<file path="config.mk">
export PLATFORM = asap7
export DESIGN_NAME = if_id_stage_flat
export DESIGN_NICKNAME = d
export VERILOG_FILES = /design/src/rtl/if_id_stage_pkg.sv /design/src/rtl/if_id_stage_if.sv /design/src/rtl/if_id_stage_fetch_skid_buffer.sv /design/src/rtl/if_id_stage.sv /design/src/flat_wrapper.sv
export SDC_FILE = /design/constraint.sdc
export NUM_CORES = 1
export LEC_CHECK = 0
export BUFFER_PORTS_ARGS = -buffer_cell BUFx2_ASAP7_75t_R
export CAP_MARGIN = 20
export CORE_ASPECT_RATIO = 1.5
export CORE_MARGIN = 1.2
export CORE_UTILIZATION = 63
export CORNER = TC
export CTS_CLUSTER_SIZE = 16
export DETAILED_ROUTE_END_ITERATION = 8
export PLACE_DENSITY = 0.92
export SLEW_MARGIN = 10
export SYNTH_ARGS = -nofsm -noshare
export SYNTH_HDL_FRONTEND = slang
export SYNTH_HIERARCHICAL = 1
export SYNTH_MINIMUM_KEEP_SIZE = 0
export SYNTH_SLANG_ARGS = --single-unit
</file>
<file path="constraint.sdc">
# times in ps, capacitances in fF
create_clock -name clk -period 760 [get_ports clk]
set_input_delay 152 -clock clk [delete_from_list [all_inputs] [get_ports clk]]
set_output_delay 152 -clock clk [all_outputs]
set_load 10 [all_outputs]
</file>
<file path="src/rtl/if_id_stage_pkg.sv">
// Shared widths, FSM state encodings and bus types for the fetch front end.
package if_id_stage_pkg;

  localparam int ADDR_WIDTH       = 16;
  localparam int INST_WIDTH       = 32;
  localparam int FETCH_STATE_BITS = 2;

  typedef logic [ADDR_WIDTH-1:0] addr_t;
  typedef logic [INST_WIDTH-1:0] inst_t;

  typedef enum logic [FETCH_STATE_BITS-1:0] {
    ST_FETCH   = 2'd0,
    ST_WAIT    = 2'd1,
    ST_HOLD    = 2'd2,
    ST_DISCARD = 2'd3
  } fetch_state_e;

endpackage

</file>
<file path="src/rtl/if_id_stage_if.sv">
// Instruction-memory request/acknowledge bus; the fetch stage is the master.
interface if_id_stage_if;
  import if_id_stage_pkg::*;

  logic  req;
  addr_t addr;
  logic  ack;
  inst_t data;

  modport master (output req, output addr, input ack, input data);
  modport slave  (input req, input addr, output ack, output data);

endinterface

</file>
<file path="src/rtl/if_id_stage_fetch_skid_buffer.sv">
// One-entry {pc, instruction} holder that catches a response arriving while ID is stalled.
module if_id_stage_fetch_skid_buffer
  import if_id_stage_pkg::*;
(
  input  logic  clk,
  input  logic  reset,
  input  logic  clear,
  input  logic  load,
  input  logic  drain,
  input  addr_t load_pc,
  input  inst_t load_inst,
  output addr_t pc,
  output inst_t inst,
  output logic  full
);

  addr_t pc_reg;
  inst_t inst_reg;
  logic  full_reg;

  always_ff @(posedge clk) begin
    if (reset || clear) begin
      pc_reg   <= '0;
      inst_reg <= '0;
      full_reg <= 1'b0;
    end else if (load) begin
      pc_reg   <= load_pc;
      inst_reg <= load_inst;
      full_reg <= 1'b1;
    end else if (drain) begin
      full_reg <= 1'b0;
    end
  end

  assign pc   = pc_reg;
  assign inst = inst_reg;
  assign full = full_reg;

endmodule

</file>
<file path="src/rtl/if_id_stage.sv">
// Fetch front end: owns the PC, runs one imem request at a time and feeds the IF/ID register.
module if_id_stage
  import if_id_stage_pkg::*;
#(
  parameter addr_t RESET_PC = '0,
  parameter addr_t ADDR_INC = addr_t'(1)
) (
  input  logic          clk,
  input  logic          reset,
  input  logic          stall,
  input  logic          flush,
  input  addr_t         flush_address,
  if_id_stage_if.master imem,
  output addr_t         pc_out,
  output inst_t         instruction_out,
  output logic          valid_out
);

  fetch_state_e state_reg, state_next;
  addr_t        pc_reg;
  addr_t        req_addr_reg;
  addr_t        cur_addr;
  addr_t        ifid_pc_reg;
  inst_t        ifid_inst_reg;
  logic         ifid_valid_reg;
  logic         flush_latch_reg;
  logic         in_flight;
  logic         accept;
  logic         skid_load;
  logic         skid_drain;
  logic         skid_full;
  addr_t        skid_pc;
  inst_t        skid_inst;

  // Every state except HOLD has a request on the bus.
  assign in_flight  = (state_reg != ST_HOLD);
  assign cur_addr   = (state_reg == ST_FETCH) ? pc_reg : req_addr_reg;
  assign imem.req   = in_flight && !reset;
  assign imem.addr  = reset ? '0 : cur_addr;
  assign accept     = imem.req && imem.ack && !flush &&
                      ((state_reg == ST_FETCH) || (state_reg == ST_WAIT));
  assign skid_load  = accept && stall;
  assign skid_drain = skid_full && !stall && !flush;

  always_comb begin
    state_next = state_reg;
    case (state_reg)
      ST_FETCH:   if (!imem.ack) state_next = ST_WAIT;
                  else if (stall) state_next = ST_HOLD;
      ST_WAIT:    if (imem.ack) state_next = stall ? ST_HOLD : ST_FETCH;
      ST_HOLD:    if (!stall) state_next = ST_FETCH;
      ST_DISCARD: if (imem.ack) state_next = ST_FETCH;
      default:    state_next = ST_FETCH;
    endcase
    // A redirect must still let an unacknowledged request finish on the bus.
    if (flush) state_next = (in_flight && !imem.ack) ? ST_DISCARD : ST_FETCH;
  end

  always_ff @(posedge clk) begin
    if (reset) begin
      state_reg       <= ST_FETCH;
      pc_reg          <= RESET_PC;
      req_addr_reg    <= '0;
      ifid_pc_reg     <= '0;
      ifid_inst_reg   <= '0;
      ifid_valid_reg  <= 1'b0;
      flush_latch_reg <= 1'b0;
    end else begin
      state_reg       <= state_next;
      flush_latch_reg <= flush;
      if (state_reg == ST_FETCH) req_addr_reg <= pc_reg;
      if (flush) begin
        pc_reg         <= flush_address;
        ifid_pc_reg    <= '0;
        ifid_inst_reg  <= '0;
        ifid_valid_reg <= 1'b0;
      end else begin
        if (accept) pc_reg <= cur_addr + ADDR_INC;
        if (!stall) begin
          if (accept) begin
            ifid_pc_reg    <= cur_addr;
            ifid_inst_reg  <= imem.data;
            ifid_valid_reg <= 1'b1;
          end else if (skid_full) begin
            ifid_pc_reg    <= skid_pc;
            ifid_inst_reg  <= skid_inst;
            ifid_valid_reg <= 1'b1;
          end else begin
            // Nothing new arrived: present a bubble so ID never sees a repeat.
            ifid_inst_reg  <= '0;
            ifid_valid_reg <= 1'b0;
          end
        end
      end
    end
  end

  if_id_stage_fetch_skid_buffer u_skid (
    .clk       (clk),
    .reset     (reset),
    .clear     (flush),
    .load      (skid_load),
    .drain     (skid_drain),
    .load_pc   (cur_addr),
    .load_inst (imem.data),
    .pc        (skid_pc),
    .inst      (skid_inst),
    .full      (skid_full)
  );

  assign pc_out          = flush_latch_reg ? '0   : ifid_pc_reg;
  assign instruction_out = flush_latch_reg ? '0   : ifid_inst_reg;
  assign valid_out       = flush_latch_reg ? 1'b0 : ifid_valid_reg;

endmodule

</file>
<file path="src/flat_wrapper.sv">
// flat-port wrapper written by rule: the top's interface ports become plain ports
module if_id_stage_flat import if_id_stage_pkg::*;
#(
  parameter addr_t RESET_PC = '0,
  parameter addr_t ADDR_INC = addr_t'(1)
)
  (clk, reset, stall, flush, flush_address, pc_out, instruction_out, valid_out, imem_req, imem_addr, imem_ack, imem_data);
  if_id_stage_if imem_i ();
  input  logic clk;
  input  logic reset;
  input  logic stall;
  input  logic flush;
  input  addr_t flush_address;
  output addr_t pc_out;
  output inst_t instruction_out;
  output logic valid_out;
  output wire logic [$bits(imem_i.req)-1:0] imem_req;
  output wire logic [$bits(imem_i.addr)-1:0] imem_addr;
  input wire logic [$bits(imem_i.ack)-1:0] imem_ack;
  input wire logic [$bits(imem_i.data)-1:0] imem_data;
  assign imem_req = imem_i.req;
  assign imem_addr = imem_i.addr;
  assign imem_i.ack = imem_ack;
  assign imem_i.data = imem_data;
  if_id_stage #(.RESET_PC(RESET_PC), .ADDR_INC(ADDR_INC)) u_core (.clk(clk), .reset(reset), .stall(stall), .flush(flush), .flush_address(flush_address), .imem(imem_i), .pc_out(pc_out), .instruction_out(instruction_out), .valid_out(valid_out));
endmodule
</file>
Word level (Yosys, flattened, before mapping). Index checks and enable logic that the tools add are counted.

Register bits after elaboration: 133.

Add/subtract/negate cells: 1. Mux-type cells: 24. Reductions and logical operators: 21. Bitwise gates (word level): 1. Eq/ne operators: 8.

Operator list (count): $mux W16 (7); $mux W32 (3); $add A16 B1 Y16 const B (1); $mux W2 (8); $ne A3 B3 Y1 const B (3); $logic_and A1 B1 Y1 (8); $pmux W2 S4 (1); $reduce_bool A2 Y1 (3); $mux W1 (5); $eq A2 B2 Y1 const B (2); $logic_not A1 Y1 (4); $ne A4 B4 Y1 const B (1); $reduce_and A4 Y1 (1); $eq A2 B1 Y1 const B (1); $logic_not A2 Y1 (1); $logic_or A1 B1 Y1 (2); $ne A2 B2 Y1 const B (1); $reduce_and A2 Y1 (1); $reduce_or A2 Y1 (1); $not A1 Y1 (1).

Logic depth before layout (Yosys ltp). Gate-level depths: netlist of the first run.

Word-level depth: 7. Depth in mapped cells: 11. Mapped depth without buffers: 6.

Cells and area by module. The synthesis of the first run kept the hierarchy.

By module, submodules not included: if_id_stage (cells an instance 617, area each 72.608 um^2, instances 1, sequential area each 24.494 um^2); if_id_stage_fetch_skid_buffer (cells an instance 261, area each 32.120 um^2, instances 1, sequential area each 14.288 um^2).

Worst setup path before layout of the first run. No wires, ideal clock.

Kind: input to register. Start: in reset. End: reg u_core.u_skid.inst_reg[10] (netlist: u_core/u_skid/inst[10]). Path buffers: 5. Arrival time: 430.1 ps. Stages on the path: 10. Path slack: 311.9 ps. Cells stage by stage: BUFx2 NOR2x1 AND3x1 BUFx2 BUFx2 AND2x2 BUFx6f BUFx2 AND2x2 OA21x2.

Longest elaborated chain between the ends: 6. Elaborated cells between the ends (all ways): 7. Classes of those cells: 7 x reduce/logical.

RTL lines: start: declaration (line flat_wrapper.sv:10) `input logic reset;`; $logic_not A1 Y1 (line if_id_stage.sv:38) `assign imem.req = in_flight && !reset;`; $logic_and A1 B1 Y1 (line if_id_stage.sv:38); $logic_and A1 B1 Y1 (3 in series) (line if_id_stage.sv:40) `assign accept = imem.req && imem.ack && !flush &&`; $logic_and A1 B1 Y1 (line if_id_stage.sv:42) `assign skid_load = accept && stall;`; via u_core.skid_load (line if_id_stage.sv:29) `logic skid_load;`; end signal: assignment (line if_id_stage_fetch_skid_buffer.sv:28) `inst_reg <= load_inst;`; end: declaration (line if_id_stage_fetch_skid_buffer.sv:18) `inst_t inst_reg;`.

The timed path passes the listed nets, and every way through them passes these cells. A chain may end at the register's enable or synchronous reset.

Final worst setup path of the first run.
Start: reg u_core.state_reg[1]. End: out imem_addr[2].

Longest elaborated chain between the ends: 3.

RTL lines: start: declaration (line if_id_stage.sv:19) `fetch_state_e state_reg, state_next;`; start signal: assignment (line if_id_stage.sv:69) `state_reg <= state_next;`; $logic_not A2 Y1 (line if_id_stage.sv:37) `assign cur_addr = (state_reg == ST_FETCH) ? pc_reg : req_addr_reg;`; $mux W16 (line if_id_stage.sv:37); $mux W16; end: declaration (line flat_wrapper.sv:18) `output wire logic [$bits(imem_i.addr)-1:0] imem_addr;`.

Every way passes these cells.

==> results of run 1 <==
[cell type report]
type	instances	area [sq um]	share of cell area (%)
tap	114	3.32	2.86
clock inverter	9	0.773	0.664
multi-input combinational	562	54.5	46.8
clock buffer	22	4.45	3.82
inverter	114	4.99	4.29
timing repair buffer	128	9.54	8.20
sequential	133	38.8	33.3
[routing by layer]
layer	up-vias	share of wire, %	routed length [microns]
M1	2981	-	-
M2	3739	36	693
M3	372	51	968
M4	70	9.3	178
M5	0	3.5	67
M6	0	0	0
M7	-	0	0
[power breakdown]
group / internal, mW / switching [mW]
combinational: 0.0318 / 0.0519
sequential: 0.218 / 0.00673
clock: 0.126 / 0.0876
[kinds of logic (layout without fill, tap and decap cells)]
logic type	count (synthesis)	after routing	share of synthesized area [%]
AO/OA/AOI/OAI	213	213	21.7
XOR/XNOR	10	10	1.56
buffers and inverters	183	273	11.0
flip-flops	133	133	37.0
AND/OR/NAND/NOR	339	339	28.7
[placed cells by master (no fill, tap or decap), types with 5 or more instances in the layout]
cell,Yosys,layout
AND2x2,124,124
AND3x1,59,59
AO21x1,67,67
AO221x1,5,5
AO22x1,6,6
AOI211x1,7,7
AOI21x1,16,16
BUFx10,0,18
BUFx2,53,118
BUFx3,6,9
DFFHQNx1,133,133
INVx1,114,114
INVx3,0,5
NAND2x1,53,53
NOR2x1,88,88
OA211x2,48,48
OA21x2,57,57
OR3x1,7,7
[path summary, 6_finish.rpt]
path                                       start                             endpoint  slack (ps)
min reg2reg  u_core/ifid_pc_reg[12]$_SDFFE_PP0P_  u_core/ifid_pc_reg[12]$_SDFFE_PP0P_          67
max             u_core/state_reg[1]$_SDFFE_PP0P_                         imem_addr[2]         155
min          u_core/ifid_pc_reg[12]$_SDFFE_PP0P_  u_core/ifid_pc_reg[12]$_SDFFE_PP0P_          67
max reg2reg     u_core/state_reg[1]$_SDFFE_PP0P_  u_core/u_skid/inst[24]$_SDFFE_PP0P_         260
[worst max-delay path, stage by stage (launching register included)]
cell	delay, ps
DFFHQNx1	136
NAND2x2	98
AOI21x1	55
AND2x2	39
BUFx2	36
[synth_stat cells (all sizes together) (2+ instances only)]
| cell type | instances |
|---|---|
| BUF | 69 |
| OAI21 | 2 |
| NAND2 | 54 |
| XOR2 | 5 |
| AO22 | 7 |
| AND4 | 4 |
| AO21 | 68 |
| OR3 | 7 |
| DFFHQN | 133 |
| AND2 | 125 |
| INV | 114 |
| OA211 | 48 |
| NOR2 | 88 |
| AND3 | 59 |
| AOI21 | 16 |
| XNOR2 | 5 |
| AO221 | 5 |
| OA21 | 57 |
| AOI211 | 7 |
[metrics by stage]
stage,setup slack (ps),utilization (%),power (mW),hold slack [ps],cells
after global routing,139,72.1,0.533,68.5,1082
after global placement,217,68.9,0.313,66.2,1051
after detailed placement,209,68.9,0.314,65.8,1051
after CTS,158,72.1,0.523,66.4,1082
final,155,72.1,0.522,66.5,1082
after floorplan,312,-,0.302,64.4,878
==> flow_metrics.py, run 1 <==
metrics = {
    "sta": {
        "rsz0062_at_grt": "false",
        "period_minus_slack_ps": 605,
        "maxSlewViolCount": 0,
        "tightest_slew_ps": 248,
        "setup_viol": 0,
        "max_freq_mhz": 1650,
        "tns_ps": 0,
        "hold_viol": 0,
        "slew-limit-headroom_pct": 22.6,
        "skew_ps": 6.12,
        "post-route-period-util_pct": 79.6,
    },
    "routing": {
        "routed_via_density": 6.62,
        "drt_iter0_drc": 155,
        "final_antenna_net_count": 0,
        "wl_per_cell_microns": 1.76,
        "wirelength_microns": 1910,
        "via_count": 7162,
        "drcViolationCount": 0,
        "firstDrtPassIters": 4,
    },
    "worst_setup_path": {
        "worstPathRequired_ps": 608,
        "start_kind": "flip-flop",
        "path_class": "flip-flop to output pin",
        "end_kind": "output pin",
        "ff2ff_path_depth": 6,
        "crit_arrival_ps": 453,
        "crit_fanout": 29,
    },
    "global_routing": {
        "grt_max_degree": 66,
        "overflow": 0,
        "use_m3_pct": 21.6,
        "grt_util_m4_pct": 3.27,
        "busiest_layer": "M3",
        "grt_pass1_wl_microns": 3120,
        "grt.m2_usage_pct": 21.2,
        "grt_pass1_vias": 6792,
        "grt_usage_pct": 10.1,
    },
    "yosys": {
        "synth_area_leaders": "DFFHQNx1, AND2x2, NOR2x1",
        "synth_fp_nets": 931,
        "synth_ff_type": "DFFHQNx1",
        "synth_top_area_share_pct": 37.0,
        "yosysSeqAreaShare_pct": 37.0,
        "syn_area_per_cell_sq_um": 0.119,
        "ys_warn_count": 34,
        "synth_area_sq_um": 105,
        "synthCells": 878,
        "async_reset_ff_share_pct": 0,
        "synth_cell_types": 35,
        "ys_seq_elements": 133,
        "synth_top_area_cell": "DFFHQNx1",
    },
    "cts": {
        "clockBufferDepth": 2,
        "clk_latency_ps": 84,
        "cts.clk_slew.worst_paths_ps": 15,
        "postCtsSetupRepairBufs": 0,
        "cts_sinks": 133,
        "cts_tree": "built",
        "htree_levels": 4,
        "cts_root_buffer": "BUFx4",
        "cts_hold_buf": 0,
        "cts-resized-gates": 0,
        "numCtsBuffers": 17,
    },
    "floorplan": {
        "start_util_pct": 65.0,
        "die_y_microns": 18.2,
        "die_area_sq_um": 235,
        "die_w_microns": 12.9,
        "std_cell_rows": 57,
        "ios": 119,
        "core_area_sq_um": 161,
    },
    "cells_and_area": {
        "nets": 1009,
        "antenna_cells": 0,
        "n_fill_cell": 813,
        "design_area_sq_um": 116,
        "syn2layout_area_growth_pct": 11.1,
        "final_layout_size_suffix_gt1_share_pct": 41.5,
    },
    "placement": {
        "routabilityCongestion": 0.567,
        "dpl_cell_area_sq_um": 111,
        "dp_hpwl_microns": 1320,
        "io_buffer_count": 118,
    },
    "job": {
        "cap_violations": 0,
    },
    "min_path": {
        "hold_path_class": "flip-flop to flip-flop",
        "min_path_cells": 2,
    },
    "pwr": {
        "power.density_nw_per_um2": 4490,
        "p_leak_nw": 114,
        "peakVddDrop_mv": 2.50,
    },
    "status": {
        "run_status": "completed",
    },
}
No activity file was read; power rests on OpenSTA's default activity.
==> inputs of run 2 (changes only) <==
--- a/config.mk
+++ b/config.mk
@@ -9,11 +9,11 @@
 export CAP_MARGIN = 20
 export CORE_ASPECT_RATIO = 1.5
 export CORE_MARGIN = 1.2
-export CORE_UTILIZATION = 63
+export CORE_UTILIZATION = 53
 export CORNER = TC
 export CTS_CLUSTER_SIZE = 16
 export DETAILED_ROUTE_END_ITERATION = 8
-export PLACE_DENSITY = 0.92
+export PLACE_DENSITY = 0.83
 export SLEW_MARGIN = 10
 export SYNTH_ARGS = -nofsm -noshare
 export SYNTH_HDL_FRONTEND = slang
==> constraint.sdc (replaced) <==
# times in ps, capacitances in fF
create_clock -name clk -period 531 [get_ports clk]
set_input_delay 106.2 -clock clk [delete_from_list [all_inputs] [get_ports clk]]
set_output_delay 106.2 -clock clk [all_outputs]
set_load 10 [all_outputs]
==> flow_metrics.py, run 2 (synthesized netlist as in run 1, its figures left out) <==
metrics = {
    "cells_and_area": {
        "mostFrequentLayoutCell": "DFFHQNx1",
        "nets": 1017,
        "final_layout_size_suffix_gt1_share_pct": 42.1,
        "antenna_cells": 0,
        "n_fill_cell": 973,
        "syn2layout_area_growth_pct": 12.6,
        "layout_common_cells": "DFFHQNx1, AND2x2, BUFx2, INVx1, NOR2x1",
    },
    "cts": {
        "numCtsBuffers": 17,
        "postCtsSetupRepairBufs": 0,
        "cts_hold_buf": 0,
        "clk_latency_ps": 84,
        "cts_root_buffer": "BUFx4",
        "cts.clk_slew.worst_paths_ps": 15,
        "cts_tree": "built",
        "cts-resized-gates": 0,
        "clockBufferDepth": 2,
        "cts_sinks": 133,
        "htree_levels": 4,
    },
    "sta": {
        "setup_viol": 0,
        "tns_ps": 0,
        "post-route-period-util_pct": 88.5,
        "maxSlewViolCount": 0,
        "tightest_slew_ps": 142,
        "slew-limit-headroom_pct": 55.6,
        "skew_ps": 4.98,
        "rsz0062_at_grt": "false",
        "period_minus_slack_ps": 470,
        "hold_viol": 0,
        "fin_ws_ps": 61.2,
        "max_freq_mhz": 2130,
    },
    "floorplan": {
        "ios": 119,
        "start_util_pct": 54.0,
        "die_y_microns": 19.6,
        "core_area_sq_um": 194,
        "die_w_microns": 13.9,
        "die_area_sq_um": 272,
        "std_cell_rows": 63,
    },
    "global_routing": {
        "grt_usage_pct": 8.96,
        "grt_pass1_wl_microns": 3180,
        "grt_max_degree": 67,
        "overflow": 0,
        "grt_pass1_vias": 6736,
    },
    "min_path": {
        "hold_path_class": "input port to flip-flop",
    },
    "routing": {
        "drcViolationCount": 0,
        "wl_m2_microns": 752,
        "firstDrtPassIters": 4,
        "via_count": 7212,
        "final_antenna_net_count": 0,
        "routed_via_density": 6.54,
        "wl_m3_microns": 1020,
        "drt_iter0_drc": 140,
        "m4_length_microns": 137,
        "wl_per_cell_microns": 1.79,
        "wirelength_microns": 1970,
    },
    "worst_setup_path": {
        "path_class": "flip-flop to output pin",
        "end_kind": "output pin",
        "worstPathRequired_ps": 425,
        "start_kind": "flip-flop",
        "crit_fanout": 26,
        "crit_arrival_ps": 364,
    },
    "job": {
        "cap_violations": 0,
    },
    "placement": {
        "dp_hpwl_microns": 1360,
        "dp_slack_ps": 117,
        "routabilityCongestion": 0.536,
        "io_buffer_count": 118,
    },
    "status": {
        "run_status": "completed",
    },
    "pwr": {
        "p_leak_nw": 116,
        "peakVddDrop_mv": 2.81,
        "power_mw": 0.773,
        "power.density_nw_per_um2": 6550,
    },
}
==> run 2: final timing paths <==
| check | start | end | depth (start not counted) | slack (ps) |
|---|---|---|---|---|
| worst min-delay path | flush_address[10] | u_core/pc_reg[10]$_SDFFE_PP0P_ | 3 | 44 |
| worst max-delay path | u_core/state_reg[0]$_SDFFE_PP0P_ | imem_addr[2] | 5 | 61 |
| worst max register to register | u_core/state_reg[1]$_SDFFE_PP0P_ | u_core/u_skid/inst[24]$_SDFFE_PP0P_ | 7 | 163 |
| worst min register to register | u_core/ifid_pc_reg[12]$_SDFFE_PP0P_ | u_core/ifid_pc_reg[12]$_SDFFE_PP0P_ | 2 | 68 |
==> run 2: critical path, cell delays in order, from the launching register on <==
cell,delay [ps]
DFFHQNx1,50
BUFx3,45
NAND2x2,49
AOI21x1,58
AND2x2,37
BUFx2,38
==> run 2: layout make-up <==
cell class	count	area [sq um]	area share (%)
clock buffers	29	5.50	4.66
repair buffers	136	10.3	8.73
well taps	126	3.67	3.11
clock inverters	3	0.248	0.210
multi-input cells	562	54.5	46.2
inverters	114	4.99	4.23
flip-flops and latches	133	38.8	32.9
==> run 2: through the flow <==
step                instances  instance area [sq um]  utilization [%]  hold WS (ps)
floorplan                 878                    105                -          64.4
global placement         1071                    112             57.9          66.9
detailed placement       1071                    112             57.9          67.4
CTS                      1103                    118             60.9          41.3
global route             1103                    118             60.9          40.0
finish                   1103                    118             60.9          44.5
==> run 2: where the power goes <==
| part | internal (mW) | switching [mW] |
|---|---|---|
| logic | 0.0460 | 0.0765 |
| registers | 0.312 | 0.00802 |
| clock network | 0.212 | 0.118 |
| total | 0.570 | 0.203 |
==> run 2: per-layer routing <==
metal,vias to the layer above,part of all wire (%),global-route usage (%)
M1,2999,-,-
M2,3821,38,19.0
M3,318,51,18.9
M4,74,6.9,2.81
M5,0,3.4,2.85
M6,0,0,0
M7,-,0,0
==> inputs of run 3 (changes only) <==
--- a/config.mk
+++ b/config.mk
@@ -9,7 +9,7 @@
 export CAP_MARGIN = 20
 export CORE_ASPECT_RATIO = 1.5
 export CORE_MARGIN = 1.2
-export CORE_UTILIZATION = 53
+export CORE_UTILIZATION = 55
 export CORNER = TC
 export CTS_CLUSTER_SIZE = 16
 export DETAILED_ROUTE_END_ITERATION = 8
==> constraint.sdc (replaced) <==
# times in ps, capacitances in fF
create_clock -name clk -period 450 [get_ports clk]
set_input_delay 90 -clock clk [delete_from_list [all_inputs] [get_ports clk]]
set_output_delay 90 -clock clk [all_outputs]
set_load 10 [all_outputs]
==> flow_metrics.py, run 3 (synthesized netlist as in run 1, its figures left out) <==
metrics = {
    "cells_and_area": {
        "final_layout_size_suffix_gt1_share_pct": 42.1,
        "syn2layout_area_growth_pct": 13.0,
        "fin_util_pct": 63.2,
        "layout_common_cells": "DFFHQNx1, AND2x2, BUFx2, INVx1, NOR2x1",
        "mostFrequentLayoutCell": "DFFHQNx1",
        "nets": 1016,
        "n_fill_cell": 973,
        "stdcell_count": 1100,
        "antenna_cells": 0,
    },
    "worst_setup_path": {
        "setup.worst_path.start": "u_core/state_reg[1]$_SDFFE_PP0P_",
        "r2r-end": "u_core/pc_reg[10]$_SDFFE_PP0P_",
        "ff2ff_path_depth": 7,
        "crit_arrival_ps": 345,
        "r2r_slack_ps": 82,
        "start_kind": "flip-flop",
        "crit_end": "imem_addr[15]",
        "reg2reg_from": "u_core/state_reg[0]$_SDFFE_PP0P_",
        "worstPathRequired_ps": 360,
        "crit_fanout": 20,
        "path_class": "flip-flop to output pin",
        "end_kind": "output pin",
    },
    "sta": {
        "max_freq_mhz": 2300,
        "period_minus_slack_ps": 435,
        "slew-limit-headroom_pct": 38.2,
        "fin_ws_ps": 15.1,
        "tightest_slew_ps": 198,
        "hold_viol": 0,
        "tns_ps": 0,
        "maxSlewViolCount": 0,
        "rsz0062_at_grt": "false",
        "skew_ps": 5.95,
        "setup_viol": 0,
        "post-route-period-util_pct": 96.6,
    },
    "floorplan": {
        "die_area_sq_um": 264,
        "die_w_microns": 13.7,
        "die_y_microns": 19.3,
        "start_util_pct": 56.0,
        "ios": 119,
        "core_area_sq_um": 187,
        "std_cell_rows": 62,
    },
    "cts": {
        "postCtsSetupRepairBufs": 0,
        "htree_levels": 4,
        "cts.clk_slew.worst_paths_ps": 15,
        "cts_hold_buf": 0,
        "clk_latency_ps": 85,
        "cts_root_buffer": "BUFx4",
        "clockBufferDepth": 2,
        "numCtsBuffers": 17,
        "cts-resized-gates": 0,
        "cts_sinks": 133,
        "cts_tree": "built",
    },
    "job": {
        "cap_violations": 0,
    },
    "global_routing": {
        "use_m3_pct": 19.3,
        "busiest_layer": "M2",
        "overflow": 0,
        "grt_pass1_vias": 6782,
        "grt_pass1_wl_microns": 3150,
        "grt_util_m4_pct": 3.32,
        "grt.m2_usage_pct": 19.4,
        "grt_usage_pct": 9.27,
        "grt_max_degree": 66,
    },
    "pwr": {
        "power.density_nw_per_um2": 7960,
        "p_leak_nw": 117,
        "intPower_mw": 0.703,
        "p_sw_mw": 0.238,
        "seqPwrFrac_pct": 40.2,
        "pwr-share-clk_pct": 44.6,
        "p_sw_share_pct": 25.3,
        "peakVddDrop_mv": 4.38,
        "p_comb_share_pct": 15.1,
        "power_mw": 0.941,
    },
    "routing": {
        "via_count": 7120,
        "routed_via_density": 6.47,
        "final_antenna_net_count": 0,
        "wl_per_cell_microns": 1.78,
        "wirelength_microns": 1960,
        "drt_iter0_drc": 114,
        "firstDrtPassIters": 3,
        "drcViolationCount": 0,
    },
    "placement": {
        "io_buffer_count": 118,
        "dp_cells": 1068,
        "dp_hpwl_microns": 1370,
        "routabilityCongestion": 0.536,
        "dp_slack_ps": 77.6,
    },
    "status": {
        "run_status": "completed",
    },
    "min_path": {
        "hold_path_class": "input port to flip-flop",
    },
}
## run 3: through the flow
stage          area (sq um)  hold WS, ps
2_1_floorplan           105         64.4
3_3_place_gp            112         66.3
3_5_place_dp            112         66.8
4_1_cts                 118         24.3
5_1_grt                 118         22.6
6_report                118         27.4
## run 3: power groups by stage
stage,Combinational [mW],Clock (mW),Sequential [mW]
3_3_place_gp,0.141,0,0.389
6_report,0.143,0.420,0.378
5_1_grt,0.149,0.435,0.378
3_5_place_dp,0.142,0,0.389
2_1_floorplan,0.123,0,0.387
4_1_cts,0.143,0.423,0.379
## run 3: worst min path at each step
stage,start,endpoint,slack (ps),cells past startpoint
2_1_floorplan,u_core/ifid_pc_reg[12]$_SDFFE_PP0P_,u_core/ifid_pc_reg[12]$_SDFFE_PP0P_,64,2
3_3_place_gp,u_core/ifid_pc_reg[12]$_SDFFE_PP0P_,u_core/ifid_pc_reg[12]$_SDFFE_PP0P_,66,2
3_5_place_dp,u_core/ifid_pc_reg[12]$_SDFFE_PP0P_,u_core/ifid_pc_reg[12]$_SDFFE_PP0P_,67,2
4_1_cts,flush_address[10],u_core/pc_reg[10]$_SDFFE_PP0P_,24,3
5_1_grt,flush_address[10],u_core/pc_reg[10]$_SDFFE_PP0P_,23,3
6_report,flush_address[10],u_core/pc_reg[10]$_SDFFE_PP0P_,27,3
## run 3: critical path, cell delays in order (launching register included)
cell      delay [ps]
DFFHQNx2          79
BUFx3             48
AND3x1            33
AO21x1            32
NOR2x1            22
BUFx2             42
## run 3: final cells by class
type | instances | area [sq um] | area share [%]
Clock buffer | 31 | 6.17 | 5.21
Clock inverter | 1 | 0.0729 | 0.0616
Inverter | 114 | 4.99 | 4.21
Multi-Input combinational cell | 562 | 54.5 | 46.0
Sequential cell | 133 | 38.8 | 32.8
Tap cell | 124 | 3.62 | 3.06
Timing Repair Buffer | 135 | 10.2 | 8.63
## run 3: layer usage
layer | vias to the layer above | wire, microns
M6 | 0 | 0
M4 | 69 | 169
M2 | 3699 | 732
M1 | 2997 | -
M7 | - | 0
M3 | 355 | 987
M5 | 0 | 67
